[config.mk]
export PLATFORM = ihp-sg13g2
export DESIGN_NAME = exu_alu_dpath_arb
export DESIGN_NICKNAME = d
export VERILOG_FILES = /design/src/rtl/exu_alu_dpath_arb.sv
export SDC_FILE = /design/constraint.sdc
export NUM_CORES = 1
export LEC_CHECK = 0
export BUFFER_PORTS_ARGS = -buffer_cell sg13g2_buf_2
export CAP_MARGIN = 15
export CORE_UTILIZATION = 40
export DETAILED_ROUTE_END_ITERATION = 10
export PLACE_DENSITY = 0.57
export SYNTH_ARGS = -nofsm -noshare
export SYNTH_HDL_FRONTEND = slang
export SYNTH_SLANG_ARGS = --single-unit
[constraint.sdc]
create_clock -name clk -period 1.6 [get_ports clk]
set_input_delay 0.16 -clock clk [delete_from_list [all_inputs] [get_ports clk]]
set_output_delay 0.16 -clock clk [all_outputs]
set_load 0.005 [all_outputs]
[src/rtl/exu_alu_dpath_arb.sv]
// -----------------------------------------------------------------------------
// exu_alu_dpath_arb
//
// Arbiter and sequencer for the shared, purely combinational ALU datapath.
// Four requesters (ALU, BJP, AGU, MULDIV) compete for the datapath. At most
// one of them is granted per cycle, with zero-cycle latency, because the
// datapath result is consumed in the same cycle as the grant.
//
// AGU and MULDIV may lock the datapath across several beats, for AMO
// sequences and divide iterations respectively. A watchdog forces a lock to
// release after LOCK_TIMEOUT consecutive locked cycles.
//
// Parameters
//   LOCK_TIMEOUT   locked cycles before a forced release (2..255)
//   CNT_W          watchdog counter width, 2**CNT_W > LOCK_TIMEOUT
//
// Ports
//   clk, rst                     clock, asynchronous active-high reset
//   <req>_arb_vld / _arb_rdy     request / grant per requester (vld & rdy)
//   agu_arb_lock, muldiv_arb_lock  keep the datapath after this beat
//   <req>_req_alu                one-hot datapath selects (equal to rdy)
//   arb_owner                    index of the last granted requester
//                                (0 ALU, 1 BJP, 2 AGU, 3 MULDIV)
//   arb_locked                   registered lock state
//   lock_tmo_err / lock_tmo_clr  sticky watchdog flag and its clear
// -----------------------------------------------------------------------------
module exu_alu_dpath_arb #(
   parameter int LOCK_TIMEOUT = 64,
   parameter int CNT_W        = 8
) (
   input  logic       clk,
   input  logic       rst,
   input  logic       alu_arb_vld,
   output logic       alu_arb_rdy,
   input  logic       bjp_arb_vld,
   output logic       bjp_arb_rdy,
   input  logic       agu_arb_vld,
   input  logic       agu_arb_lock,
   output logic       agu_arb_rdy,
   input  logic       muldiv_arb_vld,
   input  logic       muldiv_arb_lock,
   output logic       muldiv_arb_rdy,
   output logic       alu_req_alu,
   output logic       bjp_req_alu,
   output logic       agu_req_alu,
   output logic       muldiv_req_alu,
   output logic [1:0] arb_owner,
   output logic       arb_locked,
   output logic       lock_tmo_err,
   input  logic       lock_tmo_clr
);

   localparam logic [0:0] ST_ARB    = 1'b0;
   localparam logic [0:0] ST_LOCKED = 1'b1;

   localparam logic [CNT_W-1:0] TMO_CNT = CNT_W'(LOCK_TIMEOUT);

   logic [0:0]       state_reg,      state_next;
   logic [1:0]       rr_ptr_reg,     rr_ptr_next;
   logic [1:0]       lock_owner_reg, lock_owner_next;
   logic [CNT_W-1:0] lock_cnt_reg,   lock_cnt_next;
   logic [1:0]       arb_owner_reg,  arb_owner_next;
   logic             tmo_err_reg,    tmo_err_next;

   logic [3:0] vld_vec;
   logic [3:0] lock_vec;
   logic [3:0] gnt_vec;
   logic [1:0] pick_idx;
   logic       pick_vld;
   logic [1:0] grant_idx;
   logic       grant_vld;
   logic       grant_lock;
   logic       tmo_hit;

   assign vld_vec  = {muldiv_arb_vld, agu_arb_vld, bjp_arb_vld, alu_arb_vld};
   // ALU and BJP have no lock input, so they can never enter LOCKED.
   assign lock_vec = {muldiv_arb_lock, agu_arb_lock, 2'b00};

   // Round-robin search starting at rr_ptr. Iterating from the farthest
   // candidate down to the nearest lets the nearest valid requester win.
   always_comb begin
      logic [1:0] idx;
      pick_idx = 2'd0;
      pick_vld = 1'b0;
      idx      = 2'd0;
      for (int k = 3; k >= 0; k--) begin
         idx = rr_ptr_reg + 2'(k);
         if (vld_vec[idx]) begin
            pick_idx = idx;
            pick_vld = 1'b1;
         end
      end
   end

   // While locked only the owner may be granted; a missing owner vld is a
   // stall bubble and simply produces no grant.
   always_comb begin
      if (state_reg == ST_LOCKED) begin
         grant_idx = lock_owner_reg;
         grant_vld = vld_vec[lock_owner_reg];
      end else begin
         grant_idx = pick_idx;
         grant_vld = pick_vld;
      end
   end

   // The lock input is only consulted once a grant exists, so rdy never
   // depends on the requester's own lock.
   assign grant_lock = grant_vld & lock_vec[grant_idx];
   assign tmo_hit    = (state_reg == ST_LOCKED) && (lock_cnt_reg >= TMO_CNT);

   // One-hot grant vector; held low while reset is asserted.
   generate
      for (genvar gi = 0; gi < 4; gi++) begin : g_gnt
         assign gnt_vec[gi] = grant_vld & (grant_idx == 2'(gi)) & ~rst;
      end
   endgenerate

   always_comb begin
      state_next      = state_reg;
      rr_ptr_next     = rr_ptr_reg;
      lock_owner_next = lock_owner_reg;
      lock_cnt_next   = lock_cnt_reg;
      arb_owner_next  = arb_owner_reg;
      tmo_err_next    = tmo_err_reg;

      if (grant_vld) begin
         arb_owner_next = grant_idx;
      end

      if (state_reg == ST_ARB) begin
         if (grant_lock) begin
            // rr_ptr advances only when the locked sequence ends.
            state_next      = ST_LOCKED;
            lock_owner_next = grant_idx;
            lock_cnt_next   = CNT_W'(1);
         end else if (grant_vld) begin
            rr_ptr_next = grant_idx + 2'd1;
         end
      end else begin
         if (tmo_hit) begin
            // Forced release: a grant on this cycle is the final beat even
            // if the owner still asks to keep the lock.
            state_next    = ST_ARB;
            rr_ptr_next   = lock_owner_reg + 2'd1;
            lock_cnt_next = '0;
            tmo_err_next  = 1'b1;
         end else if (grant_vld && !grant_lock) begin
            state_next    = ST_ARB;
            rr_ptr_next   = lock_owner_reg + 2'd1;
            lock_cnt_next = '0;
         end else begin
            lock_cnt_next = lock_cnt_reg + CNT_W'(1);
         end
      end

      // A new timeout wins over a simultaneous clear.
      if (lock_tmo_clr && !(tmo_hit)) begin
         tmo_err_next = 1'b0;
      end
   end

   always_ff @(posedge clk or posedge rst) begin
      if (rst) begin
         state_reg      <= ST_ARB;
         rr_ptr_reg     <= 2'd0;
         lock_owner_reg <= 2'd0;
         lock_cnt_reg   <= '0;
         arb_owner_reg  <= 2'd0;
         tmo_err_reg    <= 1'b0;
      end else begin
         state_reg      <= state_next;
         rr_ptr_reg     <= rr_ptr_next;
         lock_owner_reg <= lock_owner_next;
         lock_cnt_reg   <= lock_cnt_next;
         arb_owner_reg  <= arb_owner_next;
         tmo_err_reg    <= tmo_err_next;
      end
   end

   assign alu_arb_rdy    = gnt_vec[0];
   assign bjp_arb_rdy    = gnt_vec[1];
   assign agu_arb_rdy    = gnt_vec[2];
   assign muldiv_arb_rdy = gnt_vec[3];

   assign alu_req_alu    = gnt_vec[0];
   assign bjp_req_alu    = gnt_vec[1];
   assign agu_req_alu    = gnt_vec[2];
   assign muldiv_req_alu = gnt_vec[3];

   assign arb_owner    = arb_owner_reg;
   assign arb_locked   = (state_reg == ST_LOCKED);
   assign lock_tmo_err = tmo_err_reg;

endmodule

==> impl_summary.md, run 1 <==
Die
The number of core rows is 17. The I/O pin count is 21. During tapcell insertion the tool placed 0 well taps. The die covers 10770 µm². For this configuration, the core starts out at a cell density of 0.4321. The core region is approximately 4400 µm².

The floorplan step set the die width to between 100 and 150 µm. The die is roughly 100 µm tall.

Final layout
The area growth from synthesis to layout is 10.55%. The final-layout fill cell count is around 270. For this run, the post-layout net count is 161.

The share of layout cells above drive strength 1 is 0.2583. The register with the most flip-flops in the layout has 7 of them. The repair_antennas step left the layout with diodes totalling 0.

Placed design
Input and output buffers added on the ports amount to 20. The final estimated routing congestion in global placement is ~0.57. Summed over all nets, the half-perimeter wirelength after detailed placement is 2.906 mm.

Detailed routing
After the first detailed-routing iteration, the DRC count stood at about 100. Summed over all layers, the routed wires come to 3.678 mm. The total vias in the final route is 965. The detailed-route DRC error count is 0. The post-route antenna net violation count is 0. The detailed router put a total of 1.889 mm of wire on Metal2. The highest metal layer carrying signal wires in the routed design is Metal4.

The average wire per cell in the routed design is 24.36 µm. The routed wire length on Metal3 is approximately 1.7 mm. Summed over all nets, wire length on Metal4 after detailed routing comes to around 56 µm. The routed via count divided by cell count is 6.391.

The first TritonRoute pass finished after 4 iterations.

Timing
For the pin with the worst max-slew slack, the measured transition is about 0.33 ns. The number of failing hold endpoints at the final stage is 0. In this run the tightest slew margin relative to its limit is 0.8673. Clock skew on the completed layout was measured at 0.005553 ns.

The max-slew violation count came to 0. The max-fanout violation count is 0. In the finished design, the share of the clock period the worst path needs comes to 0.9139. Setup repair after global routing left no endpoint under its margin. The setup total negative slack is 0 ns. For this run, the top clock speed supported by timing is approximately 700 MHz. The count of endpoints failing setup in the final report is 0. The post-layout minimum cycle time is about 1.5 ns.

Clock network
CTS built an H-tree with a depth of 2. CTS saw 15 sinks. CTS placed an instance of sg13g2_buf_2 at the clock tree root.

The number of CTS-inserted buffers is 5. The clock reaches the later pin of the worst-skew pair after 0.18 ns. The clock passes through at most 2 buffers. The number of setup buffers added after CTS is 0. After clock tree synthesis, the clock-pin slew on the worst setup and hold paths is ~0.05 ns. TritonCTS built the clock tree.

Power
The fraction of power consumed by the clock network is 0.098. The switching power is 0.5102 mW. The leakage power is 150.7 nW. The part of the total power dissipated in combinational logic is 0.427. Of the total power, the share spent switching nets is 0.3282. The sequential fraction of design power is 0.475. The total power of the final layout is 1.554 mW.

The power per unit of standard cell area is 742.9 nW/µm². The worst voltage drop across the vdd grid is between 4 and 5 mV. The internal portion of the total power is about 1.0 mW.

Critical path
The data required time at the worst endpoint is 1.44 ns. The cell family contributing the most delay on the critical path is simple AND/OR/NAND/NOR gates. The signal on the critical path passes through nor2b_2 > nand4_1 > and3_1 > nor3_1 > buf_2. The largest fanout of any net on the critical path is 8. The type of the worst setup path is reg -> out.

The worst setup path is captured at an output port. The slowest stage of the critical path is the sg13g2_dfrbpq_1 cell. The worst path buffer plus inverter count is 1. The maximum cell stage delay along the critical path is 0.24 ns. The worst setup path is launched from a register. The worst path arrival time is 1.30 ns.

Global routing
The number of antenna violations at the first check in global routing is 0. The global-route wire length before repair is 5.954 mm. Entering global routing, the biggest net connects 9 pins. For this run, the total global-route usage over all layers was measured as 0.05143. After global routing the overflow that remains totals 0. The via count of the first global-routing pass came to 964.

Logic synthesis
After synthesis, the cell types taking the most area are sg13g2_dfrbpq_1, sg13g2_a221oi_1, sg13g2_nand2_1. Synthesis inferred 15 register bits. When the netlist entered floorplanning its net count stood at 134. The number of warnings printed during yosys synthesis is 1. The post-synthesis cell type with the largest combined area is sg13g2_dfrbpq_1. The share of the Yosys chip area taken by registers is 0.3883.

The cell count after synthesis came out at 125. After synthesis, the netlist uses 31 different library cells. The complex-gate fraction of the synthesized area is 0.1581. The main combinational cell family by area after synthesis is simple AND/OR/NAND/NOR gates. The share of synthesized area spent on multiplexers is 0.06999. The share of synthesized area in the top cell type comes to 0.3883. The average instance in the mapped netlist occupies 15.14 µm². The fraction of the mapped netlist area in simple logic gates is 0.2886.

The post-synthesis cell area is 1892 µm². The parity-gate share of the synthesized area counting xor and xnor cells is 0.

Min path
The class of the tightest hold or removal check is in -> reg.

Run
Across the run, the number of max-cap violations was 0.

Status
The flow ran to the end, and the final reports show no timing, DRC or antenna violations.
==> logic make-up (layout without fill, tap and decap cells) <==
kind of cell,after synthesis,after routing
flops,15,15
simple gates,58,58
compound gates,26,26
buf+inv,20,46
mux,6,6
==> placed cells by master (no fill, tap or decap), types with 2 or more instances in the layout <==
cell	instances
sg13g2_a21oi_1	5
sg13g2_mux2_1	3
sg13g2_nor3_2	2
sg13g2_a21o_1	4
sg13g2_a221oi_1	7
sg13g2_nand2_1	12
sg13g2_nor2_1	6
sg13g2_a22oi_1	3
sg13g2_nand4_1	4
sg13g2_nor3_1	2
sg13g2_o21ai_1	6
sg13g2_buf_1	6
sg13g2_buf_2	28
sg13g2_or2_1	2
sg13g2_or4_1	2
sg13g2_and2_1	5
sg13g2_or3_1	2
sg13g2_inv_1	12
sg13g2_mux2_2	2
sg13g2_dfrbpq_1	14
sg13g2_nand2b_1	9
sg13g2_or3_2	3
sg13g2_nand3_1	4
==> worst register-to-register path: cells and delay by family, from the launching register on <==
family / cells / stage delay, ns
AOI/OAI and AO/OA: 1 / 0.04
buffers and inverters: 1 / 0.12
DFF: 1 / 0.24
muxes: 1 / 0.20
and+or+nand+nor: 4 / 0.69
==> cell type report <==
cell class              instances  area (µm²)  area share
flip-flops and latches         15       736.6      0.3521
clock buffers                   5       45.36     0.02168
repair buffers                 29       252.2      0.1206
clock inverters                 1       5.443    0.002602
multi-input cells              90       992.5      0.4744
inverters                      11       59.88     0.02862
==> synth_stat cells <==
cell             instances
sg13g2_a21oi_1           5
sg13g2_nor2b_1           1
sg13g2_inv_1            11
sg13g2_dfrbpq_1         15
sg13g2_or2_2             1
sg13g2_mux4_1            1
sg13g2_mux2_1            3
sg13g2_or2_1             2
sg13g2_nand2b_1          9
sg13g2_buf_2             1
sg13g2_buf_4             2
sg13g2_nor3_1            4
sg13g2_nor4_1            1
sg13g2_nand4_1           4
sg13g2_a221oi_1          7
sg13g2_a21oi_2           1
sg13g2_buf_1             5
sg13g2_a21o_1            4
sg13g2_and2_1            5
sg13g2_nor2_1            6
sg13g2_a22oi_1           3
sg13g2_or4_1             2
sg13g2_o21ai_1           6
sg13g2_or3_1             2
sg13g2_nor2b_2           1
sg13g2_and3_1            1
sg13g2_or3_2             3
sg13g2_mux2_2            2
sg13g2_nand2_1          12
sg13g2_buf_16            1
sg13g2_nand3_1           4
==> stage by stage <==
stage	hold slack, ns	util	std cells	setup WS (ns)	area (µm²)
CTS	0.1253	0.4731	151	0.1134	2072
global placement	0.2842	0.4615	145	0.2069	2021
finish	0.1321	0.4776	151	0.1377	2092
global route	0.1180	0.4776	151	0.009164	2092
detailed placement	0.2824	0.4615	145	0.2112	2021
floorplan	0.2409	-	125	0.2960	1892
==> layer usage <==
| metal | GRT usage | vias to the layer above |
|---|---|---|
| Metal4 | 0 | 0 |
| Metal5 | 0 | - |
| Metal2 | 0.1245 | 449 |
| Metal1 | - | 502 |
| Metal3 | 0.08587 | 14 |
==> power groups by stage <==
| stage | clock network [mW] | registers (mW) | logic (mW) |
|---|---|---|---|
| after floorplan | 0 | 0.718 | 0.521 |
| after global placement | 0 | 0.741 | 0.640 |
| after detailed placement | 0 | 0.742 | 0.646 |
| after CTS | 0.159 | 0.735 | 0.648 |
| after global routing | 0.174 | 0.751 | 0.742 |
| final | 0.152 | 0.738 | 0.664 |
==> final timing paths <==
kind | start | end | slack [ns] | cells after the start
worst max-delay path | rr_ptr_reg[1] | muldiv_arb_rdy | 0.14 | 5
worst max register to register | rr_ptr_reg[1] | arb_locked | 0.18 | 7
min in group asynchronous | rst | rr_ptr_reg[0] | 0.35 | 2
worst min register to register | lock_owner_reg[1] | lock_owner_reg[1] | 0.31 | 1
max in group asynchronous | rst | lock_tmo_err | 1.02 | 3
worst min-delay path | lock_tmo_clr | lock_tmo_err | 0.13 | 2
==> what timing repair did <==
item,4_1_cts,5_1_grt
gates resized for setup,0,5
setup endpoints to repair,0,8
hold buffers,0,0
Note: power is estimated with default switching activity, not from simulation.
==> run 2, diff against run 1 <==
Settings changed: CORE_AREA set to 18 18 81 84, CORE_UTILIZATION 40 to not set, DIE_AREA set to 0 0 99 102, GPL_TIMING_DRIVEN set to 1, PLACE_DENSITY 0.57 to 0.67.
==> run 2 against run 1 <==
Compared with the run above:
- cell area hardly changed
- clock-buffer cell count stayed put
- global-route usage is 0.082 points higher
- core utilization is 4.5 points higher
- die area is 6.2% lower
- flip-flop and latch count stayed put
- sequential power is 2% lower
- critical path type is now reg -> reg
- largest cell class unchanged
==> impl_summary.md, run 2 (synthesis results as in run 1) <==
Min path
The class of the tightest hold or removal check is in -> reg. The worst hold path begins at lock_tmo_clr.

Critical path
The origin of the worst setup path is rr_ptr_reg[1]. For this design, the slowest cell found on the critical path is sg13g2_dfrbpq_1. The maximum cell stage delay along the critical path is 0.24 ns (about the same). The startpoint type of the worst setup path is a register.

The signal on the critical path passes through nor2b_2 > nand4_1 > and3_1 > mux2_1 > nand3_1 > buf_1 > o21ai_1. The data required time at the worst endpoint is 1.65 ns (+0.21 ns). The type of the worst setup path is reg -> reg. The worst path arrival time was 1.53 ns (+0.23 ns). The origin of the critical flop-to-flop path is rr_ptr_reg[1]. The cell family contributing the most delay on the critical path is simple AND/OR/NAND/NOR gates. The worst path buffer plus inverter count was 1 (unchanged). STA classifies the critical path endpoint as a register. The largest fanout of any net on the critical path was 8 (unchanged).

Die
The tapcell count was 0 (unchanged). The standard cell core area is 4010 µm² (-8.5%). The total die area is 10100 µm² (-6.2%).

The starting density of the core is 0.4719 (+0.03988). The floorplan die height is 102 µm (-1.7%). The number of core rows came to 17 (unchanged). The x dimension of the die was 99 µm (-4.6%). The I/O pin count is 21 (unchanged).

Power
The power per unit of standard cell area is 734.9 nW/µm² (-1.1%). The sequential fraction of design power is 0.469 (-0.006). The switching power was 0.4915 mW (-3.7%). The part of the total power dissipated in combinational logic is 0.435 (+0.008).

The fraction of power consumed by the clock network is 0.095 (-0.003). The total power of the final layout was 1.539 mW (-0.99%). The design internal power is 1.047 mW (+0.31%). The leakage power is 124.1 nW (-18%). The worst voltage drop across the vdd grid is 5.872 mV (+24%). The switching share of total power is 0.3194 (-0.008823).

Clock network
Clock tree synthesis selected as its root buffer the cell sg13g2_buf_2. The number of CTS-inserted buffers is 5 (unchanged). The maximum clock insertion buffer count is 2 (unchanged). The clock-pin transition on the worst setup and hold timing paths is 0.05 ns (about the same).

The latest clock arrival within the worst-skew pair was 0.19 ns (about the same). TritonCTS built the clock tree. The number of sinks handled by clock tree synthesis is 15 (unchanged). The number of hold buffers added after cts came to 0 (unchanged). The number of levels in the clock H-tree is 2 (unchanged).

Timing
The count of endpoints failing setup in the final report is 0 (unchanged). The max-fanout violation count is 0 (unchanged). The setup skew after layout is 0.01062 ns (+0.005063 ns). The number of failing hold endpoints at the final stage came to 0 (unchanged). The max-slew violation count is 0 (unchanged). The post-layout minimum cycle time was 1.481 ns (+0.01891 ns).

The transition time of the tightest slew-check pin was 0.3536 ns (+0.02100 ns). The headroom to the max-slew limit is 0.8590 (-0.008376). The peak clock frequency supported by timing is 675.1 MHz (-1.3%).

The final period utilization is 0.9257 (+0.01182).

Global routing
The largest net degree at the start of global routing is 9 (unchanged). The global-route usage over all layers was 0.05225 (+0.0008237). The global-route wire length before repair came to 5.738 mm (-3.6%). The overall overflow remaining after global route is 0 (unchanged). The number of antenna violations at the first check in global routing came to 0 (unchanged). The via count of the first global-routing pass is 943 (-2.2%).

Detailed routing
The total Metal4 wirelength after detailed routing is 89 µm (+59%). The detailed-route DRC error count is 0 (unchanged). The routed via count divided by cell count came to 6.399 (+0.12%). The total vias in the final route is 979 (+1.5%). The total iterations of the first detailed-routing run was 4 (unchanged).

The number of violations reported at the end of detailed-routing iteration 0 is 140 (+41%). The post-route Metal2 wirelength is 2.151 mm (+14%). The routed wire length on Metal3 is 1.371 mm (-21%).

The average wire per cell in the routed design is 23.61 µm (-3.1%). The post-route antenna net violation count is 0 (unchanged). The total wire length is 3.613 mm (-1.8%).

Final layout
The number of non-filler instances in the completed layout is 153 (+1.3%). The total number of nets in the final design is 163 (+1.2%). The footprint of the multi-input gates is 985.2 µm² (-0.73%).

The share of layout cells above drive strength 1 is 0.2288 (-0.02952). The number of diodes is 0 (unchanged). The total area of sequential cells is 734.8 µm² (-0.25%). The number of flip-flops under the largest register name is 7 (unchanged). The final-layout fill cell count is 251 (-8.1%). The area growth from synthesis to layout is 10.64% (about the same). Leaving out fill and tap cells, the most frequent cells in the layout are sg13g2_buf_2, sg13g2_dfrbpq_1, sg13g2_inv_1, sg13g2_nand2_1, sg13g2_buf_1. The most common library cell in the layout ignoring fill and taps is sg13g2_buf_2.

Run
The number of maximum-capacitance constraint violations is 0 (unchanged).

Placed design
The HPWL after detailed placement came to 2.849 mm (-2.0%). The count of placed standard cells including taps is 144 (-0.69%). The final estimated routing congestion in global placement is 0.4849 (-14%). The count of buffers from port buffering is 20 (unchanged).

Status
The run finished with clean final reports.
## run 2: cell types whose count changed in the layout (fill, tap and decap cells not counted)
cell	change
sg13g2_buf_1	+4
sg13g2_dfrbpq_2	-1
sg13g2_buf_2	-2
sg13g2_nor3_1	+1
sg13g2_nor3_2	-1
sg13g2_dfrbpq_1	+1
## run 2: timing repair
item                                    4_1_cts  5_1_grt
endpoints found under the setup margin        0        9
resized for setup                             0        2
setup buffers                                 0        3
## run 2: worst paths after layout
check                                     to  slack [ns]  cells past startpoint
setup reg to reg                  arb_locked        0.12                      7
max in group asynchronous  lock_owner_reg[0]        0.88                      3
hold / removal                  lock_tmo_err        0.11                      2
hold reg to reg                 lock_tmo_err        0.29                      2
setup / recovery                  arb_locked        0.12                      7
min in group asynchronous       arb_owner[0]        0.40                      2
## run 2: power by group through the flow
| stage | Clock [mW] | Sequential [mW] | Combinational (mW) |
|---|---|---|---|
| after floorplan | 0 | 0.718 | 0.521 |
| after global placement | 0 | 0.727 | 0.635 |
| after detailed placement | 0 | 0.732 | 0.643 |
| after CTS | 0.151 | 0.724 | 0.647 |
| after global routing | 0.168 | 0.735 | 0.743 |
| final | 0.147 | 0.722 | 0.670 |
## run 2: layout make-up
class / instances / area share
inverter: 11 / 0.02860
clock inverter: 1 / 0.002600
clock buffer: 5 / 0.02166
sequential: 15 / 0.3510
multi-input combinational: 90 / 0.4705
timing repair buffer: 31 / 0.1256
## run 2: metrics by stage
| step | utilization | hold slack, ns | worst slack (ns) | instance area, µm² | TNS [ns] |
|---|---|---|---|---|---|
| floorplan | - | 0.2409 | 0.2960 | 1892 | 0 |
| global placement | 0.5018 | 0.2787 | 0.1562 | 2012 | 0 |
| detailed placement | 0.5018 | 0.2822 | 0.1247 | 2012 | 0 |
| CTS | 0.5145 | 0.1106 | 0.08451 | 2063 | 0 |
| global route | 0.5222 | 0.1059 | -0.02042 | 2094 | -0.03578 |
| finish | 0.5222 | 0.1144 | 0.1188 | 2094 | 0 |
## run 2: per-layer routing
metal | vias up | share of wire | GRT usage
Metal1 | 510 | - | -
Metal5 | - | 0 | 0
Metal3 | 21 | 0.38 | 0.06986
Metal2 | 448 | 0.60 | 0.1457
Metal4 | 0 | 0.025 | 0.001410
==> run 3, diff against run 2 <==
Settings changed: ABC_AREA set to 1, PLACE_DENSITY 0.67 to 0.7.
==> run 3 against run 2 <==
Compared with the run above:
- cell count grew 19%
- power rose by 36%
- routed wire length down 1.9%
- core utilization up 4.1 points
- combinational power is 78% higher
- die area unchanged
- synthesized cell count is 22% higher
- sequential power rose by 5.0%
- non-clock buffer count shrank 1
- synthesized area up 5.6%
- critical endpoint is now lock_cnt_reg[1]
- largest cell class unchanged
==> impl_summary.md, run 3 <==
Detailed routing
The detailed-route DRC error count is 0 (unchanged). The total wire length came to 3.546 mm (-1.9%). The total Metal4 wirelength after detailed routing came to 126 µm (+42%). The average wire per cell in the routed design is 19.48 µm (-17%). The post-route antenna net violation count is 0 (unchanged). The routed via count divided by cell count came to 5.560 (-13%). The number of violations reported at the end of detailed-routing iteration 0 came to 51 (-64%). The routed wire length on Metal3 is 1.251 mm (-8.8%). The total vias in the final route is 1012 (+3.4%). The post-route Metal2 wirelength came to 2.168 mm (+0.79%).

The total iterations of the first detailed-routing run is 4 (unchanged).

Placed design
The final estimated routing congestion in global placement came to 0.4355 (-10%). The count of placed standard cells including taps came to 172 (+19%). The count of buffers from port buffering is 20 (unchanged). The placement-stage worst setup slack was 0.08567 ns (-0.03902 ns). The HPWL after detailed placement came to 2.853 mm (+0.15%). The area after detailed placement is 2143 µm² (+6.5%).

Power
The leakage power came to 121.9 nW (-1.8%). The power per unit of standard cell area was 928.4 nW/µm² (+26%). The switching power is 0.8414 mW (+71%).

The worst voltage drop across the vdd grid is 12.55 mV (+110%). The switching share of total power is 0.4012 (+0.08179). The sequential fraction of design power is 0.361 (-0.108).

The design internal power is 1.256 mW (+20%). The fraction of power consumed by the clock network is 0.071 (-0.024). The total power of the final layout is 2.097 mW (+36%). The part of the total power dissipated in combinational logic came to 0.567 (+0.132).

Critical path
The worst setup path is captured at a register. The maximum cell stage delay along the critical path was 0.27 ns (+0.03 ns). The end of the worst register-to-register path is lock_cnt_reg[1].

The cell type with the highest occurrence count on the critical path is sg13g2_nand2_2. The slowest cell on the critical path is sg13g2_dfrbpq_2. The worst path arrival time came to 1.54 ns (about the same). The data required time at the worst endpoint came to 1.67 ns (+0.02 ns). Traced cell by cell, the critical path runs through inv_8 > nand2_2 > nand2_2 > nand2_1 > nand2_2 > nor2_1 > nand2_2 > nand2_2 > nand2_1 > nand2_2 > nand3_1 > nand3_1 > buf_4 > buf_8 > nand3_1 > nand2_1. The logic depth of the worst register-to-register path is 16 (+9).

The register-to-register setup slack is 0.14 ns (+0.02 ns). The origin of the critical flop-to-flop path is rr_ptr_reg[0]. The startpoint type of the worst setup path is a register. The largest fanout of any net on the critical path is 8 (unchanged). The critical path is of the reg -> reg type.

Global routing
The global-route usage over all layers was 0.05267 (+0.0004172). The via count of the first global-routing pass is 937 (-0.64%). The overall overflow remaining after global route is 0 (unchanged). The global-route wire length before repair is 5.803 mm (+1.1%). The number of antenna violations at the first check in global routing is 0 (unchanged). The largest net degree at the start of global routing was 9 (unchanged).

Die
The starting density of the core was 0.4982 (+0.02624). The I/O pin count was 21 (unchanged). The standard cell core area is 4010 µm² (unchanged).

The x dimension of the die came to 99 µm (unchanged). The floorplan die height is 102 µm (unchanged). The total die area came to 10100 µm² (unchanged).

The tapcell count is 0 (unchanged). The number of core rows is 17 (unchanged).

Timing
The setup total negative slack came to 0 ns (unchanged). The headroom to the max-slew limit is 0.9126 (+0.05366). The final period utilization is 0.9153 (-0.01047). The max-slew violation count is 0 (unchanged).

The number of failing hold endpoints at the final stage came to 0 (unchanged). The count of endpoints failing setup in the final report came to 0 (unchanged). The peak clock frequency supported by timing is 682.9 MHz (+1.1%). The worst path setup slack after routing is 0.1356 ns (+0.01676 ns). The post-layout minimum cycle time is 1.464 ns (-0.01676 ns).

The max-fanout violation count is 0 (unchanged). The transition time of the tightest slew-check pin is 0.2191 ns (-0.1345 ns). The setup skew after layout was 0.005556 ns (-0.005060 ns). The minimum hold slack is 0.1138 ns (-0.0005430 ns). Setup repair after global routing could not meet its margin everywhere.

Logic synthesis
The parity-gate share of the synthesized area counting xor and xnor cells is 0.05086 (+0.05086). By count the netlist is led by sg13g2_nand2_1, sg13g2_nand3_1, sg13g2_dfrbpq_1, sg13g2_nand2_2, sg13g2_inv_1. The most numerous cell in the Yosys netlist is sg13g2_nand2_1. Among all flip-flop cells after synthesis, the most frequent one is sg13g2_dfrbpq_1. The synthesized instance count is 153 (+22%). The complex-gate fraction of the synthesized area is 0.06356 (-0.09459). The number of unique standard cell types used by synthesis is 23 (-26%). The share of synthesized area spent on multiplexers was 0 (-0.06999). The fraction of the mapped netlist area in simple logic gates is 0.4224 (+0.1337). The post-synthesis cell area is 1998 µm² (+5.6%).

The count of state elements after synthesis is 15 (unchanged). The number of warnings printed during yosys synthesis is 1 (unchanged). The number of nets produced by synthesis is 162 (+21%). After synthesis, the largest family of logic cells by area is simple AND/OR/NAND/NOR gates.

Ranked by total cell area, the synthesized netlist is headed by sg13g2_dfrbpq_1, sg13g2_nand2_1, sg13g2_nand3_1. Of all cell types, the one taking the most synthesized area is sg13g2_dfrbpq_1. The synthesized area divided by synthesized cell count is 13.06 µm² (-14%). The area share of the leading cell type in the synthesized netlist is 0.3679 (-0.02047). The post-synthesis sequential area ratio is 0.3679 (-0.02047).

Clock network
The number of hold buffers added after cts was 0 (unchanged). The number of CTS-inserted buffers is 5 (unchanged). TritonCTS built the clock tree. The number of levels in the clock H-tree is 2 (unchanged). The latest clock arrival within the worst-skew pair was 0.18 ns (about the same).

The maximum clock insertion buffer count was 2 (unchanged). The number of sinks handled by clock tree synthesis is 15 (unchanged). The clock-pin transition on the worst setup and hold timing paths is 0.05 ns (about the same). The cell sitting at the root of the clock tree is a sg13g2_buf_2.

Final layout
In the layout the commonest cells are sg13g2_nand2_1, sg13g2_buf_2, sg13g2_nand3_1. The number of non-filler instances in the completed layout is 182 (+19%). The share of layout cells above drive strength 1 was 0.3187 (+0.08992).

The final cell utilization of the core is 0.5633 (+0.04118). The total number of nets in the final design is 192 (+18%). The area growth from synthesis to layout is 13.08%. The number of flip-flops under the largest register name came to 7 (unchanged). The final-layout fill cell count is 228 (-9.2%).

Leaving out fill and tap cells, the most frequent cell in the layout is sg13g2_nand2_1. The number of diodes is 0 (unchanged). The design area is 2259 µm² (+7.9%).

Min path
The worst hold path stage count was 2 (unchanged). The worst hold path startpoint is lock_tmo_clr. The path class of the tightest hold or removal check is in -> reg. The worst hold path terminates at lock_tmo_err.

Status
The flow ran to the end, and the final reports show no timing, DRC or antenna violations.

Run
The number of maximum-capacitance constraint violations is 0 (unchanged).
-- run 3: cell count changes in the layout (fill, tap and decap cells not counted), sizes merged, moves of 6 or more --
| cell | change |
|---|---|
| nor2b | +6 |
| nor2 | +7 |
| nand3 | +15 |
| a221oi | -7 |
| nand2b | -9 |
| nand2 | +38 |
-- run 3: worst max-delay path by stage --
stage             startpoint               to  slack (ns)  depth (start not counted)
3_5_place_dp   rr_ptr_reg[0]  lock_cnt_reg[5]        0.09                         13
4_1_cts           arb_locked   muldiv_arb_rdy        0.05                          9
6_report       rr_ptr_reg[0]  lock_cnt_reg[1]        0.14                         16
5_1_grt        rr_ptr_reg[0]  lock_cnt_reg[5]       -0.03                         16
3_3_place_gp   rr_ptr_reg[0]  lock_cnt_reg[4]        0.13                         13
2_1_floorplan  rr_ptr_reg[0]  lock_cnt_reg[0]        0.29                         16
-- run 3: layout make-up --
| type | instances | area (µm²) | share of cell area |
|---|---|---|---|
| clock buffers | 5 | 45.36 | 0.02008 |
| clock inverters | 1 | 5.443 | 0.002410 |
| inverters | 15 | 101.6 | 0.04498 |
| multi-input cells | 116 | 1087 | 0.4811 |
| flip-flops and latches | 15 | 738.5 | 0.3269 |
| repair buffers | 30 | 281.2 | 0.1245 |
-- run 3: logic make-up (layout without fill, tap and decap cells) --
family          Yosys count  in the layout
simple gates             97             97
xor+xnor                  7              7
compound gates           12             12
buf+inv                  22             51
flops                    15             15
-- run 3: what timing repair did --
| action | CTS | global route |
|---|---|---|
| resized for setup | 2 | 7 |
| pin swaps | 0 | 1 |
| setup buffers | 0 | 4 |
| endpoints found under the setup margin | 6 | 17 |
-- run 3: worst max-delay path: cells and delay by family, from the launching register on --
kind                   cells  cell delay [ns]
buffers and inverters      3             0.24
DFF                        1             0.27
and+or+nand+nor           13             0.83
-- run 3: per-layer routing --
layer,part of all wire,up-vias,track usage
Metal1,-,554,-
Metal2,0.61,434,0.1533
Metal3,0.35,24,0.06355
Metal4,0.036,0,0.003761
Metal5,0,-,0
-- run 3: power groups by stage --
| stage | Combinational, mW | Sequential [mW] | Clock, mW |
|---|---|---|---|
| 2_1_floorplan | 0.854 | 0.724 | 0 |
| 3_3_place_gp | 1.07 | 0.752 | 0 |
| 3_5_place_dp | 1.10 | 0.756 | 0 |
| 4_1_cts | 1.10 | 0.753 | 0.155 |
| 5_1_grt | 1.33 | 0.769 | 0.171 |
| 6_report | 1.19 | 0.758 | 0.150 |
